File: src/rtl/run_fsm_pkg.sv
// Shared constants and helpers for the run-length detector.
package run_fsm_pkg;

    localparam logic [1:0] MODE_EITHER = 2'b00;
    localparam logic [1:0] MODE_ONES   = 2'b01;
    localparam logic [1:0] MODE_ZEROS  = 2'b10;
    localparam logic [1:0] MODE_OFF    = 2'b11;

    localparam int IDLE = 0;

    function automatic int stateWidth(input int runLen, input int onehot);
        return (onehot != 0) ? 2 * runLen + 1 : $clog2(2 * runLen + 1);
    endfunction

endpackage

File: src/rtl/sat_counter.sv
// Saturating up-counter; sticks at all-ones instead of wrapping.
module sat_counter #(
    parameter int CNT_W = 8
) (
    input  logic             clk,
    input  logic             reset,
    input  logic             inc,
    output logic [CNT_W-1:0] count
);

    always_ff @(posedge clk) begin
        if (reset)
            count <= '0;
        else if (inc && count != '1)
            count <= count + 1'b1;
    end

endmodule

File: src/rtl/run_length_fsm.sv
// Moore detector for RUN_LEN equal consecutive samples; the next-state logic works on a
// logical state index, wrapped by a one-hot or binary encode/decode layer.
module run_length_fsm
    import run_fsm_pkg::*;
#(
    parameter  int RUN_LEN = 4,
    parameter  int ONEHOT  = 1,
    parameter  int OVERLAP = 1,
    parameter  int CNT_W   = 8,
    localparam int SW      = stateWidth(RUN_LEN, ONEHOT)
) (
    input  logic             clk,
    input  logic             reset,
    input  logic             w,
    input  logic             en,
    input  logic [1:0]       mode,
    output logic             z,
    output logic [SW-1:0]    state,
    output logic [CNT_W-1:0] det_count
);

    localparam int IW = $clog2(2 * RUN_LEN + 1);
    localparam logic [IW-1:0] TERM_Z = IW'(RUN_LEN);
    localparam logic [IW-1:0] TERM_O = IW'(2 * RUN_LEN);
    localparam logic [SW-1:0] IDLE_ENC = (ONEHOT != 0) ? SW'(1) : SW'(IDLE);

    logic [SW-1:0] stateQ;
    logic [SW-1:0] nextState;
    logic [IW-1:0] curIdx;
    logic [IW-1:0] nextIdx;
    logic          illegal;
    logic          inc;

    function automatic logic hit(input logic [IW-1:0] idx, input logic [1:0] md);
        return (idx == TERM_Z && (md == MODE_EITHER || md == MODE_ZEROS)) ||
               (idx == TERM_O && (md == MODE_EITHER || md == MODE_ONES));
    endfunction

    generate
        if (ONEHOT != 0) begin : gOnehot
            always_comb begin
                curIdx  = '0;
                illegal = ($countones(stateQ) != 1);
                for (int k = 0; k < SW; k++)
                    if (stateQ[k]) curIdx = IW'(k);
            end
            always_comb begin
                nextState          = '0;
                nextState[nextIdx] = 1'b1;
            end
        end else begin : gBinary
            always_comb begin
                curIdx  = stateQ;
                illegal = (stateQ > SW'(2 * RUN_LEN));
            end
            assign nextState = nextIdx;
        end
    endgenerate

    // A polarity change, or leaving IDLE, always lands on run length 1.
    always_comb begin
        nextIdx = IW'(IDLE);
        if (!illegal) begin
            if (!w) begin
                if (curIdx >= IW'(1) && curIdx < TERM_Z)
                    nextIdx = curIdx + 1'b1;
                else if (curIdx == TERM_Z && OVERLAP != 0)
                    nextIdx = TERM_Z;
                else
                    nextIdx = IW'(1);
            end else begin
                if (curIdx > TERM_Z && curIdx < TERM_O)
                    nextIdx = curIdx + 1'b1;
                else if (curIdx == TERM_O && OVERLAP != 0)
                    nextIdx = TERM_O;
                else
                    nextIdx = TERM_Z + 1'b1;
            end
        end
    end

    always_ff @(posedge clk) begin
        if (reset)
            stateQ <= IDLE_ENC;
        else if (en)
            stateQ <= nextState;
    end

    // Staying in a terminal state under overlap is not a new detection.
    assign inc   = en && hit(nextIdx, mode) && (nextIdx != curIdx || illegal);
    assign z     = !illegal && hit(curIdx, mode);
    assign state = stateQ;

    sat_counter #(.CNT_W(CNT_W)) uCnt (
        .clk  (clk),
        .reset(reset),
        .inc  (inc),
        .count(det_count)
    );

endmodule

File: config.mk
export PLATFORM = ihp-sg13g2
export DESIGN_NAME = run_length_fsm
export DESIGN_NICKNAME = d
export VERILOG_FILES = /design/src/rtl/run_fsm_pkg.sv /design/src/rtl/sat_counter.sv /design/src/rtl/run_length_fsm.sv
export SDC_FILE = /design/constraint.sdc
export NUM_CORES = 1
export LEC_CHECK = 0
export BUFFER_PORTS_ARGS = -buffer_cell sg13g2_buf_2
export CAP_MARGIN = 30
export CORE_UTILIZATION = 35
export CTS_CLUSTER_DIAMETER = 100
export DETAILED_ROUTE_END_ITERATION = 8
export MAX_ROUTING_LAYER = Metal4
export PLACE_DENSITY = 0.52
export SYNTH_ARGS = -nofsm -noshare
export SYNTH_HDL_FRONTEND = slang
export SYNTH_HIERARCHICAL = 1
export SYNTH_SLANG_ARGS = --single-unit
File: constraint.sdc
create_clock -name clk -period 2.11 [get_ports clk]
set_input_delay 0.211 -clock clk [delete_from_list [all_inputs] [get_ports clk]]
set_output_delay 0.211 -clock clk [all_outputs]
set_load 0.03 [all_outputs]
======== After elaboration in Yosys (flattened, before gate mapping) ========
Cells that the tools add are included.
storage, ports and cells
  output and inout bits ................... 18
  word-level logic and storage cells ...... 61
  input bits .............................. 6
  flip-flop bits (word level) ............. 17
operators by class
  mux-type cells .......................... 16
  add/sub/neg operators ................... 10
  magnitude comparators ................... 6
  reduce and logical (&&, ||, !) cells .... 18
  equality and inequality tests ........... 9
operators by type and width
  cell                                                           count
  2-to-1 mux 4 bit                                               12
  logical AND 1 bit                                              11
  adder 1 x 1 -> 2 bit                                           4
  adder 8 x 1 -> 8 bit, second input constant                    1
  == test 4 x 3 -> 1 bit, second input constant                  2
  == test 4 bit, second input constant                           2
  >= comparator 4 x 1 -> 1 bit, second input constant            2
  inequality test 8 bit, second input constant                   1
  adder 2 x 2 -> 3 bit                                           2
  adder 4 x 1 -> 5 bit                                           1
  logical OR 1 bit                                               5
  less-than comparator 4 x 5 -> 1 bit, second input constant     1
  inequality test 5 x 1 -> 1 bit, second input constant          1
  adder 3 x 3 -> 4 bit                                           1
  adder 4 x 1 -> 4 bit, second input constant                    1
  demux 1 bit (select 4 bit)                                     1
  greater-than comparator 4 x 3 -> 1 bit, second input constant  1
  less-than comparator 4 x 3 -> 1 bit, second input constant     1
  less-than comparator 4 bit, second input constant              1
  inequality test 4 bit                                          1
  2-to-1 mux 3 bit                                               1
  == test 2 x 1 -> 1 bit, second input constant                  1
  == test 2 bit, second input constant                           1
  zero test 2 bit                                                1
  2 further kinds                                                3

======== Depth between registers and ports, before layout ========
  depth in word-level cells ............... 19
  gate-level depth with buffers ........... 11
  gate-level depth less buffers ........... 9

======== By module ========
Netlist, hierarchy kept.
by module, submodules not included
  module          sequential area each (um^2)  instances  cells an instance  area an instance (um^2)
  run_length_fsm  440.9                        1          124                1560.3
  sat_counter     391.9                        1          44                 769.3

======== Worst setup path before layout ========
No wires, ideal clock.
  path type ............................... reg2reg
  from .................................... register stateQ[5], in the netlist state[5]
  to ...................................... register uCnt.count[4]
  required time ........................... 1.972 ns
  library setup time ...................... 0.138 ns
  path slack .............................. 0.159 ns
  clock period less this slack ............ 1.951 ns
  arrival ................................. 1.813 ns
  cell stages (with the launch flop) ...... 12
  path buffers ............................ 2
  cell sequence ........................... dfrbpq_1 buf_8 xnor2_1 xnor2_1 mux2_1 nor3_1 a21oi_1 nor4_1 and3_1 buf_8 nand3_1 a221oi_1
on the way
  word-level cells in the longest chain between the ends .. 15
  elaborated cells between the ends (all ways) .. 34
  those cells by class .................... add/sub: 5; order compare: 4; eq/ne: 6; mux: 10; reduce/logical: 9
RTL lines
  item                                                           line                  source
  start: declaration                                             run_length_fsm.sv:27  logic [SW-1:0] stateQ;
  start signal: assignment                                       run_length_fsm.sv:86  stateQ <= nextState;
  branches (longest 13 deep; another with adder 4 x 1 -> 5 bit)  --
  logical AND 1 bit (*)                                          run_length_fsm.sv:90  assign inc = en && hit(nextIdx, mode) && (nextIdx != curIdx || illegal);
  named net inc                                                  run_length_fsm.sv:32  logic inc;
  logical AND 1 bit (*)                                          sat_counter.sv:14     else if (inc && count != '1)
  end signal: assignment                                         sat_counter.sv:15     count <= count + 1'b1;
  end: declaration                                               sat_counter.sv:8      output logic [CNT_W-1:0] count
Mark *: on every way through the listed nets, which the timed path passes.
A chain may end at the register's enable or synchronous reset.

======== Worst setup path in the final report ========
  from .................................... register stateQ[3], in the netlist state[3]
  to ...................................... register uCnt.count[4]
on the way
  word-level cells in the longest chain between the ends .. 17
  elaborated cells between the ends (all ways) .. 36
  those cells by class .................... add/sub: 5; order compare: 4; eq/ne: 6; mux: 12; reduce/logical: 9
RTL lines
  item                                                           line
  branches (longest 15 deep; another with adder 4 x 1 -> 5 bit)  --
  logical AND 1 bit (*)                                          run_length_fsm.sv:90
  named net inc                                                  run_length_fsm.sv:32
  logical AND 1 bit (*)                                          sat_counter.sv:14
Marks and branches as above.

==> impl_metrics.json <==
{
  "clk-insertion-delay-late_ps": 190,
  "cp_data_arrival_time_ps": 2000,
  "fin_crit_ps": 1950,
  "drt-metal2-wl_mm": 2.66,
  "max-cap-violations": 0,
  "synth_top_area_share": 0.357,
  "placed_cells": 209,
  "nets": 224,
  "relSlewSlack": 0.895,
  "grt_start_max_net_pins": 9,
  "max_freq_mhz": 514,
  "hold_path_depth": 2,
  "synthToLayoutAreaGrowth_pct": 16.6,
  "htreeDepth": 2,
  "critPathSlowestCell": "or4_1",
  "ff2ff_path_depth": 10,
  "totalWireLength_mm": 5.00,
  "chipHeight_um": 117,
  "hold_class": "input pin to flop",
  "synth_common_cells": "nand3_1, a21oi_1, dfrbpq_1, nor2_1, o21ai_1",
  "hold_violations": 0,
  "cp-startpoint": "state[3]",
  "outcome": "completed",
  "coreArea_mm2": 0.00644,
  "synth_cells": 168,
  "finClkSkew_ps": 4.44,
  "worstHoldEndpoint": "state[2]",
  "num_rows": 21,
  "cts_made_buffers": 5,
  "fin_crit_sh": 0.923,
  "place.detailed.hpwl_mm": 3.84,
  "min_from": "reset",
  "r2r_end": "uCnt/count[4]",
  "cts_tree": "built",
  "cp-end-kind": "flop",
  "netlist_top_cells_area": "dfrbpq_1, nand3_1, a21oi_1",
  "route.metal4.wl_um": 71,
  "synth_flop_cell": "dfrbpq_1",
  "gp_congestion": 0.636,
  "vias_per_cell": 6.05,
  "grt_pass1_vias": 1352,
  "fin_util": 0.422,
  "yosysMostFrequentCell": "nand3_1",
  "antenna_left": 0,
  "chipWidth_um": 117,
  "critPathMaxStageDelay_ps": 280,
  "worstPathRequired_ps": 2160,
  "critPathKind": "flop to flop",
  "yosys_warnings": 4,
  "cts_buffer_depth": 2,
  "gr-total-overflow": 0,
  "crit_buf_inv": 1,
  "grt_setup_unrepaired": "false",
  "wl_metal3_mm": 2.27,
  "cts-root-buf": "buf_4",
  "start_util": 0.362,
  "worst_pin_slew_ps": 263,
  "whs_ps": 162,
  "cp_cell_sequence": "xnor2_1 -> xnor2_1 -> buf_1 -> a21oi_1 -> or4_1 -> a21o_1 -> nor4_1 -> and3_2 -> nand3_1 -> a221oi_1",
  "crit_top_cell": "xnor2_1",
  "syn-mean-instance-area_um2": 13.9,
  "tns_ps": 0,
  "instances_no_fill": 219,
  "drtPass1Iterations": 4,
  "numClockSinks": 17,
  "drive_gt1_frac": 0.142,
  "drv_slew": 0,
  "synth_cell_types": 31,
  "wl_per_cell_um": 22.8,
  "powerDensity_mw_per_mm2": 286,
  "drc": 0,
  "synth.yosys.seq_area_share": 0.357,
  "setup_viol": 0,
  "post-synth-top-area-cell": "dfrbpq_1",
  "power.leakage_nw": 239,
  "vdd_drop_max_mv": 1.33,
  "critPathLaunchType": "flop",
  "reg2reg_setup_slack_ps": 160,
  "die_area_mm2": 0.0136,
  "n_antenna_cell": 0,
  "io_buffers": 23,
  "antenna_found_initial": 0,
  "tapCellCount": 0,
  "worstPathMaxFanout": 8,
  "drv_fanout": 0,
  "grt_pass1_wl_mm": 7.96,
  "crit_family": "simple AND/OR/NAND/NOR gates",
  "path_clk_slew_ps": 40,
  "r2r-start": "state[3]",
  "netlist_area_mm2": 0.00233,
  "drtIter0Drc": 58,
  "path_depth": 10,
  "synth_seq_cells": 17,
  "grt_use_total": 0.0723,
  "hold_buffers": 0,
  "ios": 24,
  "vias": 1326
}
==> sequential cells by signal, indices dropped and copies added, names as in the netlist <==
register,count
state,9
uCnt/count,8
==> timing repair <==
item	CTS	global route
setup endpoints to repair	0	2
setup buffers	0	2
resized for setup	0	1
==> metal layers <==
| metal | part of all wire | GRT usage | up-vias |
|---|---|---|---|
| Metal1 | - | - | 703 |
| Metal4 | 0.014 | 0 | 0 |
| Metal2 | 0.53 | 0.125 | 608 |
| Metal3 | 0.45 | 0.0865 | 15 |
| Metal5 | 0 | - | - |
==> power breakdown <==
group | internal, mW | switching, mW | total, mW
registers | 0.447 | 0.0111 | 0.458
clock network | 0.0913 | 0.0827 | 0.174
logic | 0.0527 | 0.0911 | 0.144
total | 0.591 | 0.185 | 0.776
==> worst max path at each step <==
| stage | to | slack [ps] |
|---|---|---|
| after floorplan | uCnt/count[4] | 160 |
| after global placement | uCnt/count[4] | 270 |
| after detailed placement | uCnt/count[4] | 170 |
| after CTS | uCnt/count[4] | 160 |
| after global routing | uCnt/count[4] | 5 |
| final | uCnt/count[4] | 160 |
==> cells by family (layout without fill, tap and decap cells) <==
kind of cell / after synthesis / in the layout / share of synthesized area
AO/OA/AOI/OAI: 38 / 38 / 0.161
XOR/XNOR: 6 / 6 / 0.0374
buffers and inverters: 15 / 51 / 0.0646
flip-flops: 17 / 17 / 0.357
multiplexers: 2 / 2 / 0.0156
other: 2 / 17 / 0.00623
AND/OR/NAND/NOR: 88 / 88 / 0.357
==> per-stage QoR <==
stage,worst slack [ps],instance area (um^2),total power [mW]
floorplan,159,2440,0.564
global placement,266,2610,0.602
detailed placement,175,2610,0.602
CTS,161,2700,0.778
global route,4.91,2720,0.813
finish,163,2720,0.776
==> layout by cell type (no fill, tap or decap), types with 3 or more instances in the layout <==
cell type	synthesis	routed
or2_1	4	4
nor2_1	15	15
buf_4	1	5
nor2b_1	7	7
nor3_1	10	10
nor4_1	3	3
nand2_1	5	5
a221oi_1	3	3
buf_1	1	10
nand3_1	20	20
dfrbpq_1	17	17
nand4_1	5	5
a21o_1	3	3
buf_2	1	24
xnor2_1	4	4
o21ai_1	11	11
a21oi_1	19	19
tiehi	2	17
and4_1	4	4
inv_1	9	12
and2_1	4	4
==> worst reg2reg max path, stage delays in order (launching register included) <==
cell	delay, ps
dfrbpq_1	260
xnor2_1	170
xnor2_1	170
buf_1	120
a21oi_1	40
or4_1	280
a21o_1	130
nor4_1	160
and3_2	250
nand3_1	100
a221oi_1	150
==> layout make-up <==
cell class | instances | area [um^2]
tie | 17 | 123
timing repair buffer | 34 | 290
clock inverter | 3 | 16.3
sequential | 17 | 833
inverter | 9 | 49.0
multi-input combinational | 134 | 1330
clock buffer | 5 | 72.6
fill | 422 | 3720
(Power assumes the default switching activity.)
